===== src/rtl/uart_pkg.sv =====
// Shared types and constants for the UART transmit buffer.
package uart_pkg;

  localparam int UART_WORD_SIZE = 8;

  typedef enum logic [1:0] {IDLE, SEND, WAIT_BUSY, WAIT_DONE} txq_state_t;

  typedef logic [UART_WORD_SIZE-1:0] uart_word_t;

endpackage


===== src/rtl/uart_sync_fifo.sv =====
// Single-clock FIFO with a separate occupancy counter; head word is shown on dout.
module uart_sync_fifo #(
  parameter int WORD_SIZE = 8,
  parameter int DEPTH     = 16,
  localparam int ADDR_W   = $clog2(DEPTH),
  localparam int CNT_W    = ADDR_W + 1
) (
  input  logic                 clk,
  input  logic                 rstn,
  input  logic                 push,
  input  logic                 pop,
  input  logic                 flush,
  input  logic [WORD_SIZE-1:0] din,
  output logic [WORD_SIZE-1:0] dout,
  output logic [CNT_W-1:0]     count,
  output logic                 full,
  output logic                 empty
);

  logic [WORD_SIZE-1:0] mem_q [DEPTH];
  logic [ADDR_W-1:0]    wr_ptr_q, wr_ptr_d;
  logic [ADDR_W-1:0]    rd_ptr_q, rd_ptr_d;
  logic [CNT_W-1:0]     count_q, count_d;
  logic                 do_push, do_pop, mem_we;

  assign full  = (count_q == CNT_W'(DEPTH));
  assign empty = (count_q == '0);
  assign count = count_q;
  assign dout  = mem_q[rd_ptr_q];

  always_comb begin
    do_push  = push && !full;
    do_pop   = pop && !empty;
    mem_we   = do_push && !flush;
    wr_ptr_d = wr_ptr_q;
    rd_ptr_d = rd_ptr_q;
    count_d  = count_q;
    if (flush) begin
      wr_ptr_d = '0;
      rd_ptr_d = '0;
      count_d  = '0;
    end else begin
      if (do_push) wr_ptr_d = wr_ptr_q + ADDR_W'(1);
      if (do_pop)  rd_ptr_d = rd_ptr_q + ADDR_W'(1);
      count_d = count_q + CNT_W'(do_push) - CNT_W'(do_pop);
    end
  end

  always_ff @(posedge clk or negedge rstn) begin
    if (!rstn) begin
      wr_ptr_q <= '0;
      rd_ptr_q <= '0;
      count_q  <= '0;
    end else begin
      wr_ptr_q <= wr_ptr_d;
      rd_ptr_q <= rd_ptr_d;
      count_q  <= count_d;
    end
  end

  // Storage is not reset: a slot is only read after it has been written.
  always_ff @(posedge clk) begin
    if (mem_we) mem_q[wr_ptr_q] <= din;
  end

endmodule


===== src/rtl/uart_tx_fifo.sv =====
// Buffers producer words and feeds them to the uart transmitter one frame at a time.
//   state     | meaning
//   IDLE      | waiting for a queued word and an idle uart
//   SEND      | send_valid pulse with the head word on data_bits_tx
//   WAIT_BUSY | waiting for the uart to accept (tx_ready low); retry on timeout
//   WAIT_DONE | frame on the line, waiting for tx_ready to return
module uart_tx_fifo
  import uart_pkg::*;
#(
  parameter int WORD_SIZE   = UART_WORD_SIZE,
  parameter int DEPTH       = 16,
  parameter int ACK_TIMEOUT = 8,
  localparam int CNT_W      = $clog2(DEPTH) + 1
) (
  input  logic                 clk,
  input  logic                 rstn,
  input  logic                 wr_valid,
  input  logic [WORD_SIZE-1:0] wr_data,
  output logic                 wr_ready,
  input  logic                 flush,
  input  logic                 tx_ready,
  output logic                 send_valid,
  output logic [WORD_SIZE-1:0] data_bits_tx,
  output logic [CNT_W-1:0]     count,
  output logic                 empty,
  output logic                 overflow,
  output logic                 ack_err
);

  localparam int TMR_W = $clog2(ACK_TIMEOUT + 1);

  txq_state_t           state_q, state_d;
  logic [TMR_W-1:0]     timer_q, timer_d;
  logic                 send_valid_q, send_valid_d;
  logic [WORD_SIZE-1:0] data_q, data_d;
  logic                 overflow_q, overflow_d;
  logic                 ack_err_q, ack_err_d;
  logic                 pop, full;
  logic [WORD_SIZE-1:0] head;

  uart_sync_fifo #(
    .WORD_SIZE (WORD_SIZE),
    .DEPTH     (DEPTH)
  ) u_fifo (
    .clk   (clk),
    .rstn  (rstn),
    .push  (wr_valid),
    .pop   (pop),
    .flush (flush),
    .din   (wr_data),
    .dout  (head),
    .count (count),
    .full  (full),
    .empty (empty)
  );

  assign wr_ready     = !full;
  assign send_valid   = send_valid_q;
  assign data_bits_tx = data_q;
  assign overflow     = overflow_q;
  assign ack_err      = ack_err_q;

  always_comb begin
    state_d      = state_q;
    timer_d      = timer_q;
    send_valid_d = 1'b0;
    data_d       = data_q;
    pop          = 1'b0;
    ack_err_d    = ack_err_q;
    overflow_d   = overflow_q | (wr_valid & full);
    case (state_q)
      IDLE: begin
        if (!empty && tx_ready) begin
          state_d      = SEND;
          send_valid_d = 1'b1;
          data_d       = head;
        end
      end
      SEND: begin
        timer_d = '0;
        state_d = WAIT_BUSY;
      end
      WAIT_BUSY: begin
        if (!tx_ready) begin
          pop     = 1'b1;
          state_d = WAIT_DONE;
        end else if (timer_q == TMR_W'(ACK_TIMEOUT - 1)) begin
          // Head stays queued so the same word is offered again.
          ack_err_d = 1'b1;
          state_d   = IDLE;
        end else begin
          timer_d = timer_q + TMR_W'(1);
        end
      end
      WAIT_DONE: begin
        if (tx_ready) state_d = IDLE;
      end
      default: state_d = IDLE;
    endcase
    if (flush) begin
      state_d      = IDLE;
      send_valid_d = 1'b0;
      pop          = 1'b0;
    end
  end

  always_ff @(posedge clk or negedge rstn) begin
    if (!rstn) begin
      state_q      <= IDLE;
      timer_q      <= '0;
      send_valid_q <= 1'b0;
      data_q       <= '0;
      overflow_q   <= 1'b0;
      ack_err_q    <= 1'b0;
    end else begin
      state_q      <= state_d;
      timer_q      <= timer_d;
      send_valid_q <= send_valid_d;
      data_q       <= data_d;
      overflow_q   <= overflow_d;
      ack_err_q    <= ack_err_d;
    end
  end

endmodule


===== config.mk =====
export PLATFORM = ihp-sg13g2
export DESIGN_NAME = uart_tx_fifo
export DESIGN_NICKNAME = d
export VERILOG_FILES = /design/src/rtl/uart_pkg.sv /design/src/rtl/uart_sync_fifo.sv /design/src/rtl/uart_tx_fifo.sv
export SDC_FILE = /design/constraint.sdc
export NUM_CORES = 1
export LEC_CHECK = 0
export ABC_AREA = 0
export CAP_MARGIN = 0
export CORE_MARGIN = 25
export CORE_UTILIZATION = 53
export CTS_BUF_LIST = sg13g2_buf_8
export DETAILED_ROUTE_END_ITERATION = 7
export DONT_BUFFER_PORTS = 1
export PLACE_DENSITY = 0.78
export SLEW_MARGIN = 5
export SYNTH_ARGS = -nofsm -noshare
export SYNTH_HDL_FRONTEND = slang
export SYNTH_SLANG_ARGS = --single-unit

===== constraint.sdc =====
create_clock -name clk -period 1.6 [get_ports clk]
set_input_delay 0.32 -clock clk [delete_from_list [all_inputs] [get_ports clk]]
set_output_delay 0.32 -clock clk [all_outputs]
set_load 0.1 [all_outputs]

==> results of run 1 <==
## sequential cells by signal (all words and copies together), names as in the netlist
register,count
u_fifo.count,5
u_fifo.mem_q,128
u_fifo.wr_ptr_q,4
ack_err,1
send_valid,1
timer_q,4
data_bits_tx,8
state_q,2
u_fifo.rd_ptr_q,4
overflow,1
## cells by family (layout without fill, tap and decap cells)
logic type | after synthesis | count (layout) | synth area share
AOI/OAI and AO/OA | 23 | 23 | 0.01590
muxes | 175 | 175 | 0.2842
buffers and inverters | 67 | 122 | 0.06230
DFF | 158 | 158 | 0.5607
xor gates and xnor gates | 12 | 12 | 0.01262
other | 1 | 128 | 0.0005258
and+or+nand+nor | 97 | 97 | 0.06375
## per-stage QoR
stage	cells	setup WS [ps]	hold WS [ps]	util
6_report	715	118.9	70.66	0.6112
5_1_grt	715	9.383	36.15	0.6112
4_1_cts	715	100.3	51.77	0.6112
3_5_place_dp	663	170.4	285.4	0.5653
3_3_place_gp	663	205.6	270.8	0.5653
2_1_floorplan	660	25.24	258.8	-
## cells in the mapped netlist (all sizes together), types with 5 or more instances
master,n
nand2b,12
buf,51
mux4,37
o21ai,11
nor2b,5
dfrbpq,158
nand3,15
a21oi,11
mux2,138
dlygate4sd2,5
nor3,8
inv,11
nand2,16
xor2,8
nor2,24
## critical path: stages, from the launching register on
cell,delay [ps]
dfrbpq_2,180
nor4_2,230
nand2_1,140
inv_2,70
buf_2,230
## routing by layer
metal   GRT usage  share of wire  routed length [um]
Metal2     0.1746           0.54               12170
Metal3     0.1087           0.44               10080
Metal4  0.0006841          0.019                 437
Metal5          0              0                   0
## worst max path at each step
stage,start,endpoint,slack [ps],cells past startpoint
CTS,u_fifo.count[2],empty,100,4
global placement,u_fifo.count[1],u_fifo.count[4],210,6
floorplan,u_fifo.count[2],data_bits_tx[3],30,8
finish,u_fifo.count[2],empty,120,4
detailed placement,u_fifo.count[2],u_fifo.mem_q[3][0],170,7
global route,u_fifo.count[2],empty,9,4
## cell usage in the layout, fill, tap and decap left out, drive strengths merged
cell,instances
dfrbpq,158
mux2,138
tiehi,128
buf,108
mux4,37
nor2,24
nand2,16
nand3,15
inv,14
nand2b,12
o21ai,11
a21oi,11
nor3,8
xor2,8
nor2b,5
and4,4
xnor2,4
nand4,4
nor4,3
or4,2
and2,2
and3,1
a221oi,1
or2,1
## final cells by class
| type | instances | area (um^2) | area share |
|---|---|---|---|
| flip-flops and latches | 158 | 7747 | 0.4965 |
| multi-input cells | 307 | 5196 | 0.3330 |
| clock buffers | 49 | 1156 | 0.07407 |
| tie cells | 128 | 929.0 | 0.05954 |
| repair buffers | 59 | 497.1 | 0.03186 |
| inverters | 11 | 61.69 | 0.003953 |
| clock inverters | 3 | 16.33 | 0.001047 |
## power by group
group	internal [mW]	total [mW]	switching (mW)
Combinational	0.364	0.641	0.277
Sequential	5.90	6.41	0.514
Clock	2.24	3.42	1.18
==> results.txt, run 1 <==
largest cells by area after synthesis: dfrbpq_1, mux2_1, mux4_1, buf_8, buf_4
routed len/inst: 31.72 um
Slew headroom: 0.7850
WP data required: 1280 ps
ratio of cells with drive above 1 in the final layout: 0.1119
Post-CTS Setup Bufs: 0
Post-DRT Antenna Nets: 0
Final period util: 0.9257
pins over their fanout limit: 1
Root Buffer: buf_8
CP arrival: 1160 ps
DRC viols: 0
Sink Count: 158
Layout fillers: 1165
vias in the first global route: 4821
Initial Utilization: 0.5407
Crit Path Category: flip-flop to primary output
Synth top area share: 0.5607
grt total ovfl: 0
largest area contributor in the netlist: dfrbpq_1
synthesis-stage register bit count: 158
# IOs: 31
Final HPWL DP: 16790 um
RR Startpoint: u_fifo.count[2]
Synth warnings: 1
Hold Path Origin: flush
tap cells: 0
Hold Vio Cnt, Final: 0
crit end category: primary output
leakage power: 732.5 nW
status: finished with violations
Vias/cell: 6.313
GP Congestion: 0.4945
htree depth: 5
largest net degree at the start of global routing: 31
Initial DRT Pass Iterations: 4
Layout Skew: 6.341 ps
Die H: 211.4 um
GRT Resource Usage Total: 0.06923
Clock Latency Late Sink: 300 ps
DR vias: 4514
CTS max path bufs: 3
aggregate routed wire length: 22680 um
cell area after placement: 14430 um^2
sequential fraction of the synthesis area: 0.5607
Syn Inst Count: 533
Max Fclk: 0.6752 GHz
initial antenna violation count: 0
post-route minimum period: 1481 ps
synthesized area per cell: 25.90 um^2
area of the core: 25530 um^2
Clock transition at path regs: 30 ps
Die Wd: 211.4 um
TritonCTS clock tree: built
Max Cap Violations: 0
RSZ-0062 raised after global routing: false
synthesized area: 13800 um^2
critical path launch point type: flip-flop
critical path peak fanout: 4
setup TNS: 0 ps
CTS buffer count: 49
die area: 44680 um^2
design area: 15600 um^2
pwr/cell area: 671.1 nW/um^2
maximum vdd drop: 0.005790 V
final setup fails: 0
Worst Max-Slew Pin Slew: 539.0 ps
Synth Flop Type: dfrbpq_1
Final Max Slew Viols: 0
R2R Setup Slk: 150 ps
Hold-fix buffers, CTS: 0
Area growth, synth to finish: 13.04%
min-delay worst type: input port to flip-flop
Crit Reg-Reg Endpoint: u_fifo.mem_q[3][0]
hold depth: 1
# diodes: 0
R2R cell count: 7
Rows: 42
IO buf count: 0
failing checks: fanout limit
Hold Path Sink: state_q[0]
post-CTS sizing: 0
1st-iter DRT viols: 176
synth unique cells: 35
first-pass GRT wire length: 35150 um
Tot Pwr: 10.47 mW
final net count: 727
Power figures use the tool's default switching activity.
==> run 2: changes to the inputs <==
--- a/config.mk
+++ b/config.mk
@@ -12,8 +12,7 @@
 export CTS_BUF_LIST = sg13g2_buf_8
 export DETAILED_ROUTE_END_ITERATION = 7
 export DONT_BUFFER_PORTS = 1
-export PLACE_DENSITY = 0.78
-export SLEW_MARGIN = 5
+export PLACE_DENSITY = 0.77
 export SYNTH_ARGS = -nofsm -noshare
 export SYNTH_HDL_FRONTEND = slang
 export SYNTH_SLANG_ARGS = --single-unit
==> constraint.sdc (replaced) <==
create_clock -name clk -period 1.7 [get_ports clk]
set_input_delay 0.34 -clock clk [delete_from_list [all_inputs] [get_ports clk]]
set_output_delay 0.34 -clock clk [all_outputs]
set_load 0.1 [all_outputs]
==> run 2 against run 1 <==
Effect of this change: the flow still finishes with violations (fanout limit); final area is essentially flat; first-iteration DRC count grew 56%; flip-flop and latch count is the same; sequential power shrank 5.8%; clock-buffer cell count is the same; non-clock buffer count shrank 10; register-to-register slack is essentially flat; critical path type unchanged; largest power group unchanged; highest routed layer unchanged.
==> results.txt, run 2 (synthesized netlist as in run 1, its figures left out) <==
Hold Path Origin: flush (unchanged)
Final HPWL DP: 15870 um (was 16790 um)
htree depth: 5 (unchanged)
Crit Path Category: flip-flop to primary output (unchanged)
Hold-fix buffers, CTS: 0 (unchanged)
Slew headroom: 0.8105 (was 0.7850)
first-pass GRT wire length: 34940 um (was 35150 um)
Post-DRT Antenna Nets: 0 (unchanged)
Post-CTS Setup Bufs: 0 (unchanged)
most frequent cells in the layout: dfrbpq_1, mux2_1, tiehi, buf_8, mux4_1 (was dfrbpq_1, mux2_1, tiehi, buf_8, buf_1)
final setup fails: 0 (unchanged)
# IOs: 31 (unchanged)
post-placement cell count: 653 (was 663)
post-CTS sizing: 0 (unchanged)
CTS max path bufs: 3 (unchanged)
IO buf count: 0 (unchanged)
largest net degree at the start of global routing: 31 (unchanged)
ratio of cells with drive above 1 in the final layout: 0.1191 (was 0.1119)
final net count: 717 (was 727)
Hold Vio Cnt, Final: 0 (unchanged)
Area growth, synth to finish: 13.00% (was 13.04%)
Initial Utilization: 0.5407 (unchanged)
CP arrival: 1220 ps (was 1160 ps)
largest stage delay on the critical path: 250 ps (was 230 ps)
tap cells: 0 (unchanged)
initial antenna violation count: 0 (unchanged)
Layout fillers: 1168 (was 1165)
critical path launch point type: flip-flop (unchanged)
aggregate routed wire length: 22830 um (was 22680 um)
Hold Path Sink: state_q[1] (was state_q[0])
min-delay worst type: input port to flip-flop (unchanged)
Sink Count: 158 (unchanged)
TritonCTS clock tree: built (unchanged)
Initial DRT Pass Iterations: 4 (unchanged)
max reg flops: 128 (unchanged)
Clock transition at path regs: 30 ps (about the same)
setup TNS: 0 ps (unchanged)
Max Fclk: 0.6394 GHz
R2R cell count: 7 (unchanged)
GRT Resource Usage Total: 0.06929 (was 0.06923)
# diodes: 0 (unchanged)
Worst Max-Slew Pin Slew: 475.2 ps (was 539.0 ps)
area of the core: 25530 um^2 (unchanged)
crit path cell chain: nor4_2 > nand2_1 > inv_2 > buf_2 (unchanged)
hold depth: 1 (unchanged)
WP data required: 1360 ps (was 1280 ps)
CTS buffer count: 49 (unchanged)
Metal3 routed WL: 10050 um (was 10080 um)
wl on Metal2: 12330 um (was 12170 um)
Crit Reg-Reg Endpoint: u_fifo.mem_q[7][7] (was u_fifo.mem_q[3][0])
commonest non-fill, non-tap cell in the layout: dfrbpq_1 (unchanged)
Clock Latency Late Sink: 310 ps (was 300 ps)
Vias/cell: 6.329 (was 6.313)
Final period util: 0.9200
critical path peak fanout: 7 (was 4)
crit end category: primary output (unchanged)
RSZ-0062 raised after global routing: false (unchanged)
GP Congestion: 0.4914 (was 0.4945)
grt total ovfl: 0 (unchanged)
Die Wd: 211.4 um (unchanged)
Final Max Slew Viols: 0 (unchanged)
maximum vdd drop: 0.006939 V (was 0.005790 V)
final cell count without fillers: 705 (was 715)
FF/Latch Area: 7742 um^2 (was 7747 um^2)
Rows: 42 (unchanged)
Root Buffer: buf_8 (unchanged)
R2R Setup Slk: 160 ps (was 150 ps)
routed len/inst: 32.38 um (was 31.72 um)
RR Startpoint: u_fifo.count[2] (unchanged)
WL Metal4: 451 um (was 437 um)
Layout Skew: 6.515 ps (was 6.341 ps)
area of the multi-input gates: 5196 um^2 (unchanged)
Largest Register: u_fifo.mem_q (unchanged)
DRC viols: 0 (unchanged)
leakage power: 731.1 nW (was 732.5 nW)
die area: 44680 um^2 (unchanged)
Die H: 211.4 um (unchanged)
Max Cap Violations: 0 (unchanged)
pwr/cell area: 632.3 nW/um^2 (was 671.1 nW/um^2)
status: finished with violations (unchanged)
pins over their fanout limit: 1 (unchanged)
crit path max-delay cell type: nor4_2 (unchanged)
DR vias: 4462 (was 4514)
post-route minimum period: 1564 ps
failing checks: fanout limit (unchanged)
vias in the first global route: 4737 (was 4821)
1st-iter DRT viols: 274 (was 176)
==> run 2: cell count changes in the layout (fill, tap and decap cells not counted) <==
cell	previous run	this run
buf_8	51	54
buf_4	2	5
dfrbpq_1	154	157
dfrbpq_2	4	1
buf_2	12	13
buf_1	43	26
==> run 2: final cells by class <==
cell class,count,area share
sequential,158,0.4963
multi-input combinational,307,0.3331
clock buffer,49,0.07410
tie,128,0.05956
timing repair buffer,49,0.03187
inverter,11,0.003955
clock inverter,3,0.001047
==> run 2: how the worst max path moves through the flow <==
stage	endpoint	from	slack, ps
floorplan	data_bits_tx[3]	u_fifo.count[0]	30
global placement	u_fifo.mem_q[9][3]	wr_valid	240
detailed placement	u_fifo.mem_q[7][7]	u_fifo.count[2]	180
CTS	empty	u_fifo.count[2]	120
global route	u_fifo.mem_q[7][1]	u_fifo.count[0]	50
finish	empty	u_fifo.count[2]	140
==> run 2: worst max-delay path: cells and delay by family (launching register included) <==
kind,cells,cell delay (ps)
buf+inv,2,310
flops,1,220
simple gates,2,390
==> run 2: where the power goes <==
part / internal (mW) / total (mW) / switching [mW]
registers: 5.55 / 6.04 / 0.489
logic: 0.346 / 0.597 / 0.251
clock network: 2.11 / 3.23 / 1.12
total: 8.01 / 9.86 / 1.86
==> run 2: per-stage QoR <==
stage                     hold slack [ps]  power [mW]  instance area, um^2  worst slack [ps]  utilization
after floorplan                     258.8       6.574                14730             28.72            -
after global placement              275.9       6.655                14430             237.5       0.5651
after detailed placement            279.5       6.683                14430             183.0       0.5651
after CTS                           70.17       9.911                15600             121.5       0.6110
after global routing                63.19       10.16                15600             47.11       0.6110
final                               83.40       9.863                15600             135.9       0.6110
==> run 2: per-layer routing <==
| layer | part of all wire | GRT usage | vias to the layer above |
|---|---|---|---|
| Metal3 | 0.44 | 0.1097 | 78 |
| Metal1 | - | - | 2287 |
| Metal2 | 0.54 | 0.1743 | 2097 |
| Metal5 | 0 | 0 | - |
| Metal4 | 0.020 | 0 | 0 |
==> run 3: changes to the inputs <==
--- a/config.mk
+++ b/config.mk
@@ -12,7 +12,8 @@
 export CTS_BUF_LIST = sg13g2_buf_8
 export DETAILED_ROUTE_END_ITERATION = 7
 export DONT_BUFFER_PORTS = 1
-export PLACE_DENSITY = 0.77
+export MAX_ROUTING_LAYER = Metal4
+export PLACE_DENSITY = 0.71
 export SYNTH_ARGS = -nofsm -noshare
 export SYNTH_HDL_FRONTEND = slang
 export SYNTH_SLANG_ARGS = --single-unit
==> constraint.sdc (replaced) <==
create_clock -name clk -period 1.95 [get_ports clk]
set_input_delay 0.39 -clock clk [delete_from_list [all_inputs] [get_ports clk]]
set_output_delay 0.39 -clock clk [all_outputs]
set_load 0.1 [all_outputs]
==> run 3 against run 2 <==
Effect of this change: the run still ends with fanout limit unresolved; global-route usage up 2.7 points; critical path depth is 1 lower; utilization fell by 0.38 points; largest power group unchanged; register-to-register slack improved by 210 ps.
==> results.txt, run 3 (synthesized netlist as in run 1, its figures left out) <==
status: finished with violations (unchanged)
failing checks: fanout limit (unchanged)
crit end category: primary output (unchanged)
Clk pwr share: 0.327 (about the same)
ratio of cells with drive above 1 in the final layout: 0.09929 (was 0.1191)
leakage power: 730.1 nW (was 731.1 nW)
pwr/cell area: 555.0 nW/um^2 (was 632.3 nW/um^2)
most frequent cells in the layout: dfrbpq_1, mux2_1, tiehi, buf_8, buf_1 (was dfrbpq_1, mux2_1, tiehi, buf_8, mux4_1)
Sink Count: 158 (unchanged)
Final period util: 0.8530
WP data required: 1560 ps (was 1360 ps)
CP Buf/Inv Count: 2 (unchanged)
# IOs: 31 (unchanged)
largest stage delay on the critical path: 380 ps (was 250 ps)
Post-CTS Setup Bufs: 0 (unchanged)
CP arrival: 1270 ps (was 1220 ps)
aggregate routed wire length: 22740 um (was 22830 um)
min-delay worst type: input port to flip-flop (unchanged)
grt total ovfl: 0 (unchanged)
Clock Latency Late Sink: 300 ps (was 310 ps)
die area: 44680 um^2 (unchanged)
Final HPWL DP: 16240 um (was 15870 um)
commonest non-fill, non-tap cell in the layout: dfrbpq_1 (unchanged)
Slew headroom: 0.7807 (was 0.8105)
fin util: 0.6072 (was 0.6110)
Clock transition at path regs: 30 ps (about the same)
vias in the first global route: 4864 (was 4737)
critical path launch point type: flip-flop (unchanged)
R2R Setup Slk: 370 ps (was 160 ps)
1st-iter DRT viols: 217 (was 274)
largest net degree at the start of global routing: 31 (unchanged)
max reg flops: 128 (unchanged)
Crit Path Category: flip-flop to primary output (unchanged)
Area growth, synth to finish: 12.29% (was 13.00%)
area of the core: 25530 um^2 (unchanged)
routed len/inst: 32.25 um (was 32.38 um)
Hold Vio Cnt, Final: 0 (unchanged)
Comb power frac: 0.061 (about the same)
Hold Path Sink: state_q[0] (was state_q[1])
Rows: 42 (unchanged)
TritonCTS clock tree: built (unchanged)
R2R cell count: 7 (unchanged)
RR Startpoint: u_fifo.count[2] (unchanged)
Layout fillers: 1203 (was 1168)
RSZ-0062 raised after global routing: false (unchanged)
hold depth: 1 (unchanged)
GRT busiest layer: Metal2 (unchanged)
Hold-fix buffers, CTS: 0 (unchanged)
Worst Max-Slew Pin Slew: 549.8 ps (was 475.2 ps)
Post-DRT Antenna Nets: 0 (unchanged)
post-CTS sizing: 0 (unchanged)
Largest Register: u_fifo.mem_q (unchanged)
crit path cell chain: buf_1 > nand2_1 > buf_2 (was nor4_2 > nand2_1 > inv_2 > buf_2)
final cell count without fillers: 705 (unchanged)
DRC viols: 0 (unchanged)
htree depth: 5 (unchanged)
Max Cap Violations: 0 (unchanged)
GP Congestion: 0.5926 (was 0.4914)
Layout Skew: 5.001 ps (was 6.515 ps)
IO buf count: 0 (unchanged)
# diodes: 0 (unchanged)
Initial DRT Pass Iterations: 4 (unchanged)
DR vias: 4436 (was 4462)
GRT Resource Usage Total: 0.09633 (was 0.06929)
switching share of power: 0.1892 (was 0.1883)
Reg power frac: 0.612 (about the same)
Root Buffer: buf_8 (unchanged)
Final Max Slew Viols: 0 (unchanged)
crit path max-delay cell type: buf_1 (was nor4_2)
final net count: 718 (was 717)
Vias/cell: 6.292 (was 6.329)
final setup fails: 0 (unchanged)
setup TNS: 0 ps (unchanged)
Die H: 211.4 um (unchanged)
sw power: 1.627 mW (was 1.857 mW)
Max Fclk: 0.6012 GHz
CTS buffer count: 49 (unchanged)
pins over their fanout limit: 1 (unchanged)
Crit Reg-Reg Endpoint: u_fifo.mem_q[2][0] (was u_fifo.mem_q[7][7])
maximum vdd drop: 0.006676 V (was 0.006939 V)
P_int: 6.975 mW (was 8.005 mW)
Hold Path Origin: flush (unchanged)
Metal3 Usage GRT: 0.1126 (was 0.1097)
initial antenna violation count: 0 (unchanged)
Die Wd: 211.4 um (unchanged)
critical path peak fanout: 3 (was 7)
Metal2 Use GR: 0.1718 (was 0.1743)
first-pass GRT wire length: 35420 um (was 34940 um)
CTS max path bufs: 3 (unchanged)
Top delay family on crit path: buffers and inverters (was simple AND/OR/NAND/NOR gates)
post-placement cell count: 654 (was 653)
post-route minimum period: 1663 ps
tap cells: 0 (unchanged)
Metal4 usage: 0 (unchanged)
Initial Utilization: 0.5407 (unchanged)
==> run 3: power by group through the flow <==
stage / sequential, mW / clock (mW) / combinational [mW]
floorplan: 5.26 / 0 / 0.474
global placement: 5.30 / 0 / 0.504
detailed placement: 5.31 / 0 / 0.519
CTS: 5.27 / 2.84 / 0.523
global route: 5.30 / 2.99 / 0.572
finish: 5.26 / 2.82 / 0.523
==> run 3: worst max path at each step <==
stage	to	cells past startpoint	from	slack, ps
floorplan	data_bits_tx[3]	8	u_fifo.count[2]	230
finish	wr_ready	3	u_fifo.count[4]	290
detailed placement	u_fifo.mem_q[7][6]	7	wr_valid	380
CTS	wr_ready	3	u_fifo.count[4]	270
global placement	u_fifo.mem_q[7][4]	7	wr_valid	420
global route	wr_ready	3	u_fifo.count[4]	190
==> run 3: layout make-up <==
cell class              count  area, um^2  share of cell area
flip-flops and latches    158        7740              0.4994
clock inverters             2       10.89           0.0007023
multi-input cells         307        5196              0.3352
clock buffers              49        1156             0.07456
inverters                  11       61.69            0.003980
tie cells                 128       929.0             0.05993
repair buffers             50       406.4             0.02622
==> run 3: routing by layer <==
layer	wire, um	share of wire
Metal5	0	0
Metal4	274	0.012
Metal3	10080	0.44
Metal2	12380	0.54
==> run 3: worst reg2reg max path, stage by stage, from the launching register on <==
cell and delay (ps):
dfrbpq_1 180, nor4_2 250, a21oi_2 160, and2_1 130
buf_1 140, nand3_1 70, buf_1 290, mux2_1 240
==> run 3: through the flow <==
step,power (mW),setup WS (ps),hold WS (ps),area [um^2]
2_1_floorplan,5.731,231.1,258.8,14730
3_3_place_gp,5.804,420.4,272.0,14330
3_5_place_dp,5.828,381.5,279.6,14330
4_1_cts,8.632,267.9,135.3,15500
5_1_grt,8.860,192.5,117.5,15500
6_report,8.603,286.6,140.4,15500
